<file path="src/rtl/onehot_scan_pkg.sv">
// onehot_scan_pkg: shared FSM state encoding and mode constants for the one-hot scan decoder
package onehot_scan_pkg;
  typedef enum logic [1:0] {
    OFF    = 2'd0,
    DIRECT = 2'd1,
    SCAN   = 2'd2
  } state_t;
  localparam logic MODE_DIRECT = 1'b0;
  localparam logic MODE_SCAN   = 1'b1;
endpackage

</file>
<file path="src/rtl/onehot_dwell_counter.sv">
// onehot_dwell_counter: dwell counter (clk, rst, clr, inc, dwell in; expire out when count >= dwell while counting)
module onehot_dwell_counter #(
  parameter int DWELL_W = 8
) (
  input  logic               clk,
  input  logic               rst,
  input  logic               clr,
  input  logic               inc,
  input  logic [DWELL_W-1:0] dwell,
  output logic               expire
);
  logic [DWELL_W-1:0] cnt;
  // >= so that lowering dwell below the current count still advances on the next cycle
  assign expire = inc && (cnt >= dwell);
  always_ff @(posedge clk) begin
    if (rst || clr || expire) cnt <= '0;
    else if (inc) cnt <= cnt + 1'b1;
  end
endmodule

</file>
<file path="src/rtl/onehot_scan_decoder.sv">
// onehot_scan_decoder: registered binary-to-one-hot decoder with direct and auto-scan modes.
// Ports: clk, rst (sync, active-high), en (0 blanks d), mode (0 direct, 1 scan),
//   sel_valid/sel/sel_ready index handshake, dwell (scan hold = dwell+1 cycles),
//   d (registered one-hot), d_idx (registered hot index), wrap (pulse on scan wrap to 0).
// Macro ONEHOT_SCAN_ACTIVE_LOW_EN drives d one-cold (all ones when blank).
module onehot_scan_decoder
  import onehot_scan_pkg::*;
#(
  parameter int SEL_W   = 3,
  parameter int DWELL_W = 8
) (
  input  logic                  clk,
  input  logic                  rst,
  input  logic                  en,
  input  logic                  mode,
  input  logic                  sel_valid,
  input  logic [SEL_W-1:0]      sel,
  output logic                  sel_ready,
  input  logic [DWELL_W-1:0]    dwell,
  output logic [2**SEL_W-1:0]   d,
  output logic [SEL_W-1:0]      d_idx,
  output logic                  wrap
);
  localparam int OUT_W = 2**SEL_W;
`ifdef ONEHOT_SCAN_ACTIVE_LOW_EN
  localparam logic [OUT_W-1:0] POL = '1;
`else
  localparam logic [OUT_W-1:0] POL = '0;
`endif
  state_t state, nxt;
  logic accept, scanning, expire, adv, wrap_nxt;
  logic [SEL_W-1:0] idx_nxt;
  logic [OUT_W-1:0] hot;
  assign sel_ready = en && !rst;
  assign accept    = sel_valid && sel_ready;
  // counting only continues across an edge that stays in SCAN; any entry or accept restarts it
  assign scanning  = (state == SCAN) && (nxt == SCAN);
  assign adv       = expire && !accept;
  onehot_dwell_counter #(.DWELL_W(DWELL_W)) u_cnt (
    .clk    (clk),
    .rst    (rst),
    .clr    (accept || !scanning),
    .inc    (scanning),
    .dwell  (dwell),
    .expire (expire)
  );
  always_ff @(posedge clk) begin
    if (rst) begin
      state <= OFF;
      d     <= POL;
      d_idx <= '0;
      wrap  <= 1'b0;
    end else begin
      state <= nxt;
      d     <= hot ^ POL;
      d_idx <= idx_nxt;
      wrap  <= wrap_nxt;
    end
  end
  always_comb begin
    nxt = !en ? OFF : (mode == MODE_SCAN ? SCAN : DIRECT);
  end
  always_comb begin
    idx_nxt  = accept ? sel : (adv ? d_idx + 1'b1 : d_idx);
    wrap_nxt = adv && (&d_idx);
    hot      = '0;
    if (nxt != OFF) hot[idx_nxt] = 1'b1;
  end
endmodule

</file>
<file path="config.mk">
export PLATFORM = asap7
export DESIGN_NAME = onehot_scan_decoder
export DESIGN_NICKNAME = d
export VERILOG_FILES = /design/src/rtl/onehot_scan_pkg.sv /design/src/rtl/onehot_dwell_counter.sv /design/src/rtl/onehot_scan_decoder.sv
export SDC_FILE = /design/constraint.sdc
export NUM_CORES = 1
export LEC_CHECK = 0
export BUFFER_PORTS_ARGS = -buffer_cell BUFx2_ASAP7_75t_R
export CORE_ASPECT_RATIO = 1.4
export CORE_UTILIZATION = 59
export CORNER = BC
export CTS_CLUSTER_DIAMETER = 10
export DETAILED_ROUTE_END_ITERATION = 8
export HOLD_SLACK_MARGIN = 8.0
export PLACE_DENSITY_LB_ADDON = 0.15
export SETUP_SLACK_MARGIN = 40.0
export SLEW_MARGIN = 0
export SYNTH_ARGS = -nofsm -noshare
export SYNTH_HDL_FRONTEND = slang
export SYNTH_HIERARCHICAL = 1
export SYNTH_MINIMUM_KEEP_SIZE = 0
export SYNTH_SLANG_ARGS = --single-unit
export TNS_END_PERCENT = 5
</file>
<file path="constraint.sdc">
# times in ps, capacitances in fF
create_clock -name clk -period 560 [get_ports clk]
set_clock_uncertainty 10 [all_clocks]
set_input_delay 112 -clock clk [delete_from_list [all_inputs] [get_ports clk]]
set_output_delay 112 -clock clk [all_outputs]
set_load 1 [all_outputs]
</file>
# == After elaboration in Yosys (flattened, before gate mapping) ==
# Index checks and enable logic that the tools add are counted.
# totals
output_inout_bits,13
regBits,22
in_bits,16
ram_bits,0
n_memories,0
romBits,0
latch_bits,0
wordCells,35
# classes
shifts,0
n_div,0
n_reduce_logical,16
addsub,2
order_cmp,3
n_eq_ne,2
bitwise,1
muxes,6
n_mul,0
# ops
cell,count
8-bit by 1-bit adder with 8-bit output (second input constant),1
8-bit greater-or-equal comparator,1
1-bit logical AND,7
3-bit 2-to-1 mux,2
2-bit == test (second input constant),2
3-bit by 4-bit less-than comparator with 1-bit output (second input constant),1
2-bit 2-to-1 mux,2
3-bit by 1-bit adder with 3-bit output (second input constant),1
1-bit demux with 3-bit select,1
3-bit by 1-bit greater-or-equal comparator with 1-bit output (second input constant),1
1-bit zero test,3
1-bit logical OR,3
3-bit AND reduction,1
2-bit nonzero test,1
2-bit OR reduction,1
1-bit 2-to-1 mux,1
1-bit inverter,1

# == Longest topological paths before layout ==
# Gate-level depths: netlist (run 1).
# depth
depth_word,12
depth_mapped,10
depth_no_buf,9

# == Modules after synthesis ==
# Netlist (run 1), hierarchy kept.
# by_module_without_submodules
mod,seq_area_each_um2,cells_each,area_each_um2,n_inst
onehot_scan_decoder,4.082,72,9.667,1
onehot_dwell_counter,2.333,57,8.048,1

# == Worst setup path after synthesis (run 1) ==
# No wires, ideal clock.
# synth_timing
path_kind,input to register
start,in dwell[6]
end,reg d[0]
path_stages,9
path_slack_ps,221.0
arrival_ps,313.8
setup_time_ps,15.2
n_path_buf,0
cell_sequence,XNOR2x2 -> OR3x1 -> OR3x1 -> OA21x2 -> NOR2x1 -> XOR2x2 -> OA21x2 -> AND2x4 -> AND3x2
# synth_via
elab_chain_len,9
# synth_rtl
element,line,text
start: declaration,onehot_scan_decoder.sv:19,"input logic [DWELL_W-1:0] dwell,"
8-bit greater-or-equal comparator (*),onehot_dwell_counter.sv:14,assign expire = inc && (cnt >= dwell);
1-bit logical AND (*),onehot_dwell_counter.sv:14,
named net expire,onehot_scan_decoder.sv:31,"logic accept, scanning, expire, adv, wrap_nxt;"
1-bit logical AND (*),onehot_scan_decoder.sv:38,assign adv = expire && !accept;
3-bit 2-to-1 mux (*) (2 in a row),onehot_scan_decoder.sv:64,idx_nxt = accept ? sel : (adv ? d_idx + 1'b1 : d_idx);
3-bit by 4-bit less-than comparator with 1-bit output (not written as such) or 3-bit by 1-bit greater-or-equal comparator with 1-bit output (tied branches),onehot_scan_decoder.sv:67,if (nxt != OFF) hot[idx_nxt] = 1'b1;
1-bit logical AND (not written as such),onehot_scan_decoder.sv:67,
1-bit 2-to-1 mux (not written as such),onehot_scan_decoder.sv:67,
1-bit demux with 3-bit select (*),onehot_scan_decoder.sv:67,
end signal: assignment,onehot_scan_decoder.sv:55,d <= hot ^ POL;
end: declaration,onehot_scan_decoder.sv:20,"output logic [2**SEL_W-1:0] d,"
# The timed path passes the listed nets; every way through them passes the cells marked *.
# A chain may end at the register's enable or synchronous reset.

# == Worst setup path after layout (run 1) ==
# layout_timing
start,in dwell[7]
end,reg d[2]
# Same word-level chain as after synthesis.

==> impl_summary.log, run 1 <==
INFO  metric timing.critical_path.required = roughly 580 ps
INFO  metric synth_area = between 15 and 20 um^2
INFO  metric detailroute.wirelength.m3 = around 150 um
INFO  metric setup_violators_final = 0
INFO  metric ioPinCount = 29
INFO  metric grt-ovfl-total = 0
INFO  metric clock-root-buffer = BUFx2
INFO  metric maxSlewHeadroom = between 80% and 90%
INFO  metric layout.cells.most_common_list = BUFx2, DFFHQNx1, INVx1, NOR2x1
INFO  metric io_buffer_count = 28
INFO  metric gr-usage-all-layers = under 10%
INFO  metric postLayoutCoreUtil = 74.53%
INFO  metric synth_seq_area_share = 36.21%
INFO  metric final_antenna_net_count = 0
INFO  metric avgViaCountPerCell = 6.015
INFO  metric grt_pass1_wl = roughly 470 um
INFO  metric routed_len_inst = roughly 1.4 um
INFO  metric insertion_delay = 35 ps
INFO  metric yosys.cell_types.count = 34
INFO  metric tightestPinTransition = approximately 48 ps
INFO  metric vias = around 1200
INFO  metric leakagePower = 13.44 nW
INFO  metric numClockSinks = 22
INFO  metric crit_path_end_kind = flip-flop
INFO  metric largest_net_degree_at_the_start_of_global_routing = 14
INFO  metric floorplan.rows = 23
INFO  metric detail_route.wirelength = slightly below 300 um
INFO  metric fin_setup_tns = 0 ps
INFO  metric drt_iter0_drc = 21
INFO  metric drv_cap = 0
INFO  metric type_of_the_most_critical_hold_path = flip-flop to flip-flop
INFO  metric detailed_route_drc_error_count = 0
INFO  metric dpl.hpwl = ~240 um
INFO  metric fp.dieArea = 56.25 um^2
INFO  metric floorplan.die.width = about 6.6 um
INFO  metric drt-m2-wl = 94 um
INFO  metric synthesized_area_divided_by_synthesized_cell_count = 0.1373 um^2
INFO  metric routabilityCongestion = just over 0.5
INFO  metric synth.net_count = ~150
INFO  metric ff_latch_count_synth = 22
INFO  metric number_of_buffers_inserted_for_hold_repair_after_clock_tree_synthesis = 0
INFO  metric critical_path_class = input port to flip-flop
INFO  metric final_common_cell = BUFx2
INFO  metric max-clock-path-buffers = 2
INFO  metric grt_pass1_vias = roughly 1200
INFO  metric vdd_ir_drop_max = approximately 2500 uV
INFO  metric die_height = ~8.5 um
INFO  metric fin_crit_sh = between 50% and 60%
INFO  metric maxSlewViolCount = 0
INFO  metric ys.warnings.count = 33
INFO  metric multiInputGateArea = slightly above 10 um^2
INFO  metric diodes = 0
INFO  metric drive_above_1_share = around three fifths
INFO  metric timing.critical_path.from_type = input port
INFO  metric finalNetCount = 177
INFO  metric critPathArrivalTime = roughly 340 ps
INFO  metric path_cells = BUFx2, XNOR2x2, OR3x1, OR3x1, OA21x2, NOR2x1, XOR2x2, OA21x2, AND2x4, AND3x2
INFO  metric number_of_instances_in_the_synthesized_netlist = 129
INFO  metric dr.pass1.iters = 2
INFO  metric rsz0062_at_grt = no
INFO  metric regArea = ~6.4 um^2
INFO  metric cts-buffers-inserted = 3
INFO  metric post-cts-setup-buffers = 0
INFO  metric worst-path-max-fanout = 7
INFO  metric finalCriticalPeriod = around 320 ps
INFO  metric dr_wl_m4 = 22 um
INFO  metric power.density_cell_area = roughly 4800 nW/um^2
INFO  metric status = completed
INFO  metric final_hold_viol_count = 0
INFO  metric post_cts_resize_count = 0
INFO  metric max_clock_freq = between 3 and 4 GHz
INFO  metric initial_utilization = 62.15%
INFO  metric clock_tree.htree_level_count = 1
INFO  metric reg2reg_slack = ~270 ps
INFO  metric placeableCoreArea = 28.50 um^2
INFO  metric worst_setup_hold_path_clk_slew = ~28 ps
INFO  metric tritoncts = done
INFO  metric cp_peak_stage_delay = 34 ps
INFO  metric area_growth = 19.92%
INFO  metric fillers = between 150 and 200
INFO  metric worst_path_max_delay_cell = XOR2x2
## power breakdown
part           internal (mW)  leakage, nW  total (mW)  switching [mW]
clock                0.00836        0.179      0.0272          0.0188
sequential            0.0599         3.62      0.0605        0.000582
combinational        0.00685         9.65      0.0138         0.00692
total                 0.0751         13.4       0.101          0.0264
## Yosys cell counts, drive strengths merged
cell	count	area (um^2)
DFFHQN	22	6.415
INV	21	1.079
AND3	12	1.166
NOR2	9	0.7873
OA211	8	0.9331
XOR2	7	1.137
AND2	6	0.6415
OA21	6	0.6124
OR3	5	0.4374
AND4	4	0.4082
OR2	4	0.3791
NAND2	3	0.3208
XNOR2	3	0.4811
AO31	2	0.4666
MAJ	2	0.2624
OA22	2	0.2916
OA31	2	0.4374
OR4	2	0.2041
OR5	2	0.2333
AO21	1	0.08748
AO22	1	0.1312
AO32	1	0.1312
AOI22	1	0.1458
BUF	1	0.1458
OA221	1	0.2333
OA33	1	0.1458
## worst paths after layout
kind	to	start	depth (start not counted)
worst max-delay path	d[2]	dwell[7]	10
worst min-delay path	wrap	d_idx[2]	2
worst max register to register	d[2]	u_cnt/cnt[0]	9
worst min register to register	wrap	d_idx[2]	2
## cell type report
type / count / area share (%)
timing repair buffer: 28 / 9.609
multi-input combinational: 85 / 47.43
tap: 46 / 6.314
sequential: 22 / 30.20
clock inverter: 1 / 0.3432
inverter: 21 / 5.079
clock buffer: 3 / 1.030
## metal layers
| layer | vias up | share of wire [%] | global-route usage [%] |
|---|---|---|---|
| M1 | 510 | - | - |
| M2 | 639 | 33 | 10.38 |
| M3 | 69 | 53 | 15.46 |
| M4 | 21 | 7.6 | 2.757 |
| M5 | 0 | 5.9 | 3.406 |
| M6 | 0 | 0 | 0 |
| M7 | - | 0 | 0 |
## registers in the layout, indices dropped and copies added (netlist names)
name,count
state,2
d_idx,3
d,8
wrap,1
u_cnt/cnt,8
## critical path, delay by kind of cell
family,cells,cell delay [ps]
simple gates,5,108
xor+xnor,2,59
compound gates,2,43
buf+inv,1,13
## stage by stage
step	cell area (um^2)	setup WS, ps	std cells	power [mW]	hold slack [ps]
4_1_cts	21.24	241.1	206	0.1017	41.50
6_report	21.24	239.3	206	0.1015	42.18
3_5_place_dp	20.95	199.5	202	0.07658	40.66
3_3_place_gp	20.95	200.2	202	0.07640	39.69
2_1_floorplan	17.71	221.0	129	0.07122	38.57
5_1_grt	21.24	236.0	206	0.1036	42.91
## cell families (layout without fill, tap and decap cells)
kind of cell / Yosys count / count (layout) / synth area share (%)
AOI/OAI and AO/OA: 26 / 26 / 20.41
and+or+nand+nor: 47 / 47 / 25.84
adders and majority gates: 2 / 2 / 1.481
buffers and inverters: 22 / 53 / 6.914
DFF: 22 / 22 / 36.21
xor gates and xnor gates: 10 / 10 / 9.136
No activity file was read; power rests on OpenSTA's default activity.
==> run 2: changes to the inputs <==
CORE_UTILIZATION = 49   (was 59)
clock period = 280 ps   (was 560 ps; I/O delays follow)
==> impl_summary.log, run 2 (synthesis gave the netlist of run 1 again) <==
INFO  metric die_height = 9.113 um (+7.4%)
INFO  metric worst_setup_hold_path_clk_slew = 29 ps (about the same)
INFO  metric diodes = 0 (unchanged)
INFO  metric worst_path_max_delay_cell = DFFHQNx1
INFO  metric path_cells = XNOR2x2, OR3x1, OR3x1, OA21x2, NOR2x2, BUFx6f, AND4x1, OA31x2, AND3x2
INFO  metric tritoncts = done
INFO  metric type_of_the_most_critical_hold_path = input port to flip-flop
INFO  metric fin_crit_sh = 89.67%
INFO  metric min_delay_worst_endpoint = state[0]
INFO  metric maxSlewHeadroom = 87.96% (+2.9 points)
INFO  metric timing.hold.worst_path_depth = 2 (unchanged)
INFO  metric gr-usage-all-layers = 6.437% (-0.18 points)
INFO  metric layout.cells.most_common_list = BUFx2, DFFHQNx1, BUFx3, INVx1
INFO  metric fillers = 221 (+42%)
INFO  metric clock_tree.htree_level_count = 1 (unchanged)
INFO  metric area_growth = 29.71%
INFO  metric io_buffer_count = 28 (unchanged)
INFO  metric dpl.cell_count = 220 (+8.9%)
INFO  metric floorplan.rows = 26 (+13%)
INFO  metric dr_wl_m4 = 21 um (-4.5%)
INFO  metric detailroute.wirelength.m3 = 183 um (+19%)
INFO  metric leakagePower = 15.75 nW (+17%)
INFO  metric crit_path_frequent_cell = OR3x1
INFO  metric final_common_cell = BUFx2
INFO  metric routabilityCongestion = 0.5425 (+6.6%)
INFO  metric placeableCoreArea = 35.25 um^2 (+24%)
INFO  metric largest_net_degree_at_the_start_of_global_routing = 13 (-1)
INFO  metric routed_len_inst = 1.399 um (-0.27%)
INFO  metric fp.dieArea = 64.53 um^2 (+15%)
INFO  metric setup_violators_final = 0 (unchanged)
INFO  metric dr.pass1.iters = 3 (+1)
INFO  metric drt_iter0_drc = 16 (-24%)
INFO  metric final.setup.worst_slack = 28.92 ps (-210.4 ps)
INFO  metric dpl.hpwl = 267.3 um (+12%)
INFO  metric initial_utilization = 50.25% (-12 points)
INFO  metric hp-start = mode
INFO  metric vias = 1285 (+3.7%)
INFO  metric worst-path-max-fanout = 4 (-3)
INFO  metric critPathArrivalTime = 270 ps (-68 ps)
INFO  metric regArea = 6.415 um^2 (unchanged)
INFO  metric grt-ovfl-total = 0 (unchanged)
INFO  metric max-clock-path-buffers = 2 (unchanged)
INFO  metric postLayoutCoreUtil = 65.18% (-9.3 points)
INFO  metric power.density_cell_area = 9158 nW/um^2 (+92%)
INFO  metric status = completed
INFO  metric crit_path_end_kind = flip-flop
INFO  metric clock-root-buffer = BUFx2
INFO  metric final_antenna_net_count = 0 (unchanged)
INFO  metric max_clock_freq = between 3 and 4 GHz
INFO  metric drive_above_1_share = 62.50% (+4.4 points)
INFO  metric crit-reg2reg-launch = u_cnt/cnt[7]
INFO  metric timing.critical_path.from_type = flip-flop
INFO  metric grt_pass1_wl = 530 um (+13%)
INFO  metric multiInputGateArea = 10.13 um^2 (+0.58%)
INFO  metric floorplan.die.width = 7.081 um (+6.8%)
INFO  metric r2r_cells = 9 (unchanged)
INFO  metric detail_route.wirelength = 319 um (+10%)
INFO  metric grt_pass1_vias = 1324 (+7.4%)
INFO  metric post-place-ws = -2.847 ps (-202.3 ps)
INFO  metric tightestPinTransition = 38.52 ps (-9.265 ps)
INFO  metric drt-m2-wl = 99 um (+5.3%)
INFO  metric reg2reg_to = d[3]
INFO  metric critical_path_class = flip-flop to flip-flop
INFO  metric final_hold_viol_count = 0 (unchanged)
INFO  metric maxSlewViolCount = 0 (unchanged)
INFO  metric ioPinCount = 29 (unchanged)
INFO  metric numClockSinks = 22 (unchanged)
INFO  metric vdd_ir_drop_max = 3270 uV (+29%)
INFO  metric cts-buffers-inserted = 3 (unchanged)
INFO  metric drv_cap = 0 (unchanged)
INFO  metric avgViaCountPerCell = 5.636 (-6.3%)
INFO  metric largestRegisters = d (8), u_cnt/cnt (8), d_idx (3)
INFO  metric finalCriticalPeriod = approximately 250 ps
INFO  metric reg2reg_slack = 29 ps (-240 ps)
INFO  metric insertion_delay = 35 ps (about the same)
INFO  metric holdWs = 17.75 ps (-24.44 ps)
INFO  metric cp_peak_stage_delay = 44 ps (+10 ps)
INFO  metric timing.critical_path.required = 299 ps (-279 ps)
INFO  metric detailed_route_drc_error_count = 0 (unchanged)
INFO  metric rsz0062_at_grt = yes
INFO  metric fin_cells = 228 (+11%)
INFO  metric finalNetCount = 193 (+9.0%)
run 2: power by group:
group | switching, mW | internal (mW) | total (mW)
sequential | 0.00109 | 0.120 | 0.121
combinational | 0.0143 | 0.0153 | 0.0297
clock | 0.0366 | 0.0232 | 0.0599
total | 0.0521 | 0.158 | 0.210
run 2: metal layers:
metal	share of wire (%)	up-vias	GRT usage, %
M6	0	0	0
M1	-	542	-
M3	57	50	15.99
M7	0	-	0
M2	31	678	9.848
M4	6.6	15	2.264
M5	4.7	0	2.619
run 2: worst max-delay path: cells and delay by family, from the launching register on:
kind,cells,cell delay [ps]
AND/OR/NAND/NOR,5,103
AO/OA/AOI/OAI,2,45
flip-flops,1,44
XOR/XNOR,1,26
buffers and inverters,1,15
run 2: layout make-up:
| cell class | count | share of cell area (%) |
|---|---|---|
| inverter | 21 | 4.695 |
| timing repair buffer | 44 | 15.23 |
| tap | 52 | 6.599 |
| clock buffer | 4 | 1.459 |
| sequential | 22 | 27.92 |
| multi-input combinational | 85 | 44.10 |
run 2: what timing repair did:
item	4_1_cts	5_1_grt
endpoints found under the hold margin	0	0
pin swaps	4	5
resized for setup	1	0
setup buffers	2	2
hold buffers	0	0
endpoints found under the setup margin	10	10
run 2: how the worst max path moves through the flow:
stage / end / from / slack, ps / cells past startpoint
6_report: d[3] / u_cnt/cnt[7] / 29 / 9
4_1_cts: d[3] / u_cnt/cnt[6] / 29 / 9
3_3_place_gp: d[1] / dwell[6] / -2 / 10
5_1_grt: d[1] / u_cnt/cnt[7] / 22 / 9
2_1_floorplan: d[0] / dwell[6] / 6 / 9
3_5_place_dp: d[3] / dwell[6] / -3 / 10
run 2: per-stage QoR:
| stage | setup TNS, ps | power [mW] | area [um^2] |
|---|---|---|---|
| final | 0 | 0.2104 | 22.98 |
| after detailed placement | -12.76 | 0.1548 | 22.23 |
| after CTS | 0 | 0.2110 | 22.80 |
| after global routing | 0 | 0.2145 | 22.98 |
| after floorplan | 0 | 0.1425 | 17.77 |
| after global placement | -6.509 | 0.1545 | 22.23 |
==> run 3: changes to the inputs <==
--- a/config.mk
+++ b/config.mk
@@ -9,3 +9,3 @@
 export CORE_ASPECT_RATIO = 1.4
-export CORE_UTILIZATION = 49
+export CORE_UTILIZATION = 59
 export CORNER = BC
==> constraint.sdc (replaced) <==
# times in ps, capacitances in fF
create_clock -name clk -period 290 [get_ports clk]
set_clock_uncertainty 10 [all_clocks]
set_input_delay 43.5 -clock clk [delete_from_list [all_inputs] [get_ports clk]]
set_output_delay 43.5 -clock clk [all_outputs]
set_load 1 [all_outputs]
==> impl_summary.log, run 3 (synthesis gave the netlist of run 1 again) <==
INFO  metric area_growth = 25.68%
INFO  metric reg2reg_slack = 35 ps (+6 ps)
INFO  metric drt_iter0_drc = 21 (+5)
INFO  metric timing.critical_path.from_type = flip-flop
INFO  metric largest_net_degree_at_the_start_of_global_routing = 14 (+1)
INFO  metric numClockSinks = 22 (unchanged)
INFO  metric type_of_the_most_critical_hold_path = input port to flip-flop
INFO  metric drive_above_1_share = 61.99% (-0.51 points)
INFO  metric insertion_delay = 36 ps (about the same)
INFO  metric clock_tree.htree_level_count = 1 (unchanged)
INFO  metric stdcell_area = 22.26 um^2 (-3.1%)
INFO  metric routabilityCongestion = 0.5145 (-5.2%)
INFO  metric finalCriticalPeriod = 254.7 ps (+3.655 ps)
INFO  metric final_antenna_net_count = 0 (unchanged)
INFO  metric detail_route.wirelength = 313 um (-1.9%)
INFO  metric max-clock-path-buffers = 2 (unchanged)
INFO  metric rsz0062_at_grt = yes
INFO  metric holdWs = 14.79 ps (-2.958 ps)
INFO  metric initial_utilization = 62.15% (+12 points)
INFO  metric fin_setup_tns = 0 ps (unchanged)
INFO  metric postLayoutCoreUtil = 78.11% (+13 points)
INFO  metric die_height = 8.483 um (-6.9%)
INFO  metric post_dp_cell_area = 21.27 um^2 (-4.3%)
INFO  metric worst-path-max-fanout = 6 (+2)
INFO  metric largestRegisters = d (8), u_cnt/cnt (8), d_idx (3)
INFO  metric worst_setup_hold_path_clk_slew = 29 ps (about the same)
INFO  metric maxSlewViolCount = 0 (unchanged)
INFO  metric floorplan.die.width = 6.631 um (-6.4%)
INFO  metric power.density_cell_area = 8857 nW/um^2 (-3.3%)
INFO  metric detailed_route_drc_error_count = 0 (unchanged)
INFO  metric fin_crit_sh = 87.84% (-1.8 points)
INFO  metric grt_pass1_wl = 522 um (-1.5%)
INFO  metric dpl.hpwl = 251.2 um (-6.0%)
INFO  metric drv_cap = 0 (unchanged)
INFO  metric grt-ovfl-total = 0 (unchanged)
INFO  metric final_hold_viol_count = 0 (unchanged)
INFO  metric tightestPinTransition = 45.32 ps (+6.796 ps)
INFO  metric fillers = 180 (-19%)
INFO  metric dr.pass1.iters = 2 (-1)
INFO  metric clock-root-buffer = BUFx2
INFO  metric avgViaCountPerCell = 5.783 (+2.6%)
INFO  metric io_buffer_count = 28 (unchanged)
INFO  metric floorplan.rows = 23 (-12%)
INFO  metric maxSlewHeadroom = 85.84% (-2.1 points)
INFO  metric status = completed
INFO  metric max_clock_freq = 3.926 GHz (-1.4%)
INFO  metric fp.dieArea = 56.25 um^2 (-13%)
INFO  metric finalNetCount = 188 (-2.6%)
INFO  metric gr-usage-all-layers = 7.434% (+1.0 points)
INFO  metric dpl.cell_count = 205 (-6.8%)
INFO  metric critPathArrivalTime = 275 ps (+4 ps)
INFO  metric setup_violators_final = 0 (unchanged)
INFO  metric diodes = 0 (unchanged)
INFO  metric fin_cells = 217 (-4.8%)
INFO  metric layout.cells.most_common_list = BUFx2, DFFHQNx1, INVx1, BUFx3
INFO  metric routed_len_inst = 1.442 um (+3.1%)
INFO  metric ioPinCount = 29 (unchanged)
INFO  metric tritoncts = done
INFO  metric leakagePower = 15.03 nW (-4.6%)
INFO  metric critical_path_class = flip-flop to flip-flop
INFO  metric placeableCoreArea = 28.50 um^2 (-19%)
INFO  metric grt_pass1_vias = 1286 (-2.9%)
INFO  metric cts-buffers-inserted = 3 (unchanged)
INFO  metric crit_path_end_kind = flip-flop
INFO  metric vdd_ir_drop_max = 3728 uV (+14%)
INFO  metric vias = 1255 (-2.3%)
INFO  metric final_common_cell = BUFx2
INFO  metric timing.critical_path.required = 310 ps (+11 ps)
-- run 3: cell count changes in the layout (fill, tap and decap cells not counted), sizes merged --
cell  before  now
BUF       48   42
INV       21   22
-- run 3: where the power goes --
part / switching (mW) / internal (mW) / leakage [nW] / total (mW)
Sequential: 0.00107 / 0.116 / 3.67 / 0.117
Clock: 0.0366 / 0.0161 / 0.179 / 0.0527
Combinational: 0.0138 / 0.0139 / 11.2 / 0.0277
Total: 0.0514 / 0.146 / 15.0 / 0.197
-- run 3: path summary, 6_finish.rpt --
check        cells after the start         start       end
max                              9  u_cnt/cnt[6]      d[0]
min                              2            en  state[1]
max reg2reg                      9  u_cnt/cnt[6]      d[0]
min reg2reg                      2      d_idx[2]      wrap
-- run 3: repair_timing --
item / 4_1_cts / 5_1_grt
setup buffers: 7 / 0
resized for setup: 1 / 0
hold buffers: 1 / 0
pin swaps: 6 / 5
setup endpoints to repair: 9 / 10
endpoints found under the hold margin: 1 / 0
-- run 3: worst max-delay path, stage by stage, from the launching register on --
cell      delay [ps]
DFFHQNx1          45
XNOR2x2           27
OR3x1             24
OR3x1             23
OA21x2            21
NOR2x2            14
XOR2x2            29
OA21x2            18
AND2x4            16
AND3x2            20
-- run 3: cell type report --
type / count / area, um^2 / share of cell area (%)
Tap cell: 46 / 1.341 / 6.025
Sequential cell: 22 / 6.430 / 28.88
Inverter: 21 / 1.079 / 4.846
Timing Repair Buffer: 39 / 2.989 / 13.42
Clock buffer: 3 / 0.2187 / 0.9823
Multi-Input combinational cell: 85 / 10.13 / 45.51
Clock inverter: 1 / 0.07290 / 0.3274
-- run 3: metal layers --
metal	global-route usage (%)	part of all wire (%)	vias to the layer above	wire length, um
M6	0	0	0	0
M2	12.07	32	667	100
M7	0	0	-	0
M1	-	-	532	-
M4	2.833	6.4	15	20
M5	3.328	5.1	0	16
M3	17.59	56	41	176
-- run 3: stage by stage --
stage	setup WS [ps]	total power [mW]
6_report	35.26	0.1972
5_1_grt	29.23	0.2015
4_1_cts	33.83	0.1975
3_5_place_dp	13.40	0.1481
3_3_place_gp	16.64	0.1476
2_1_floorplan	23.32	0.1376
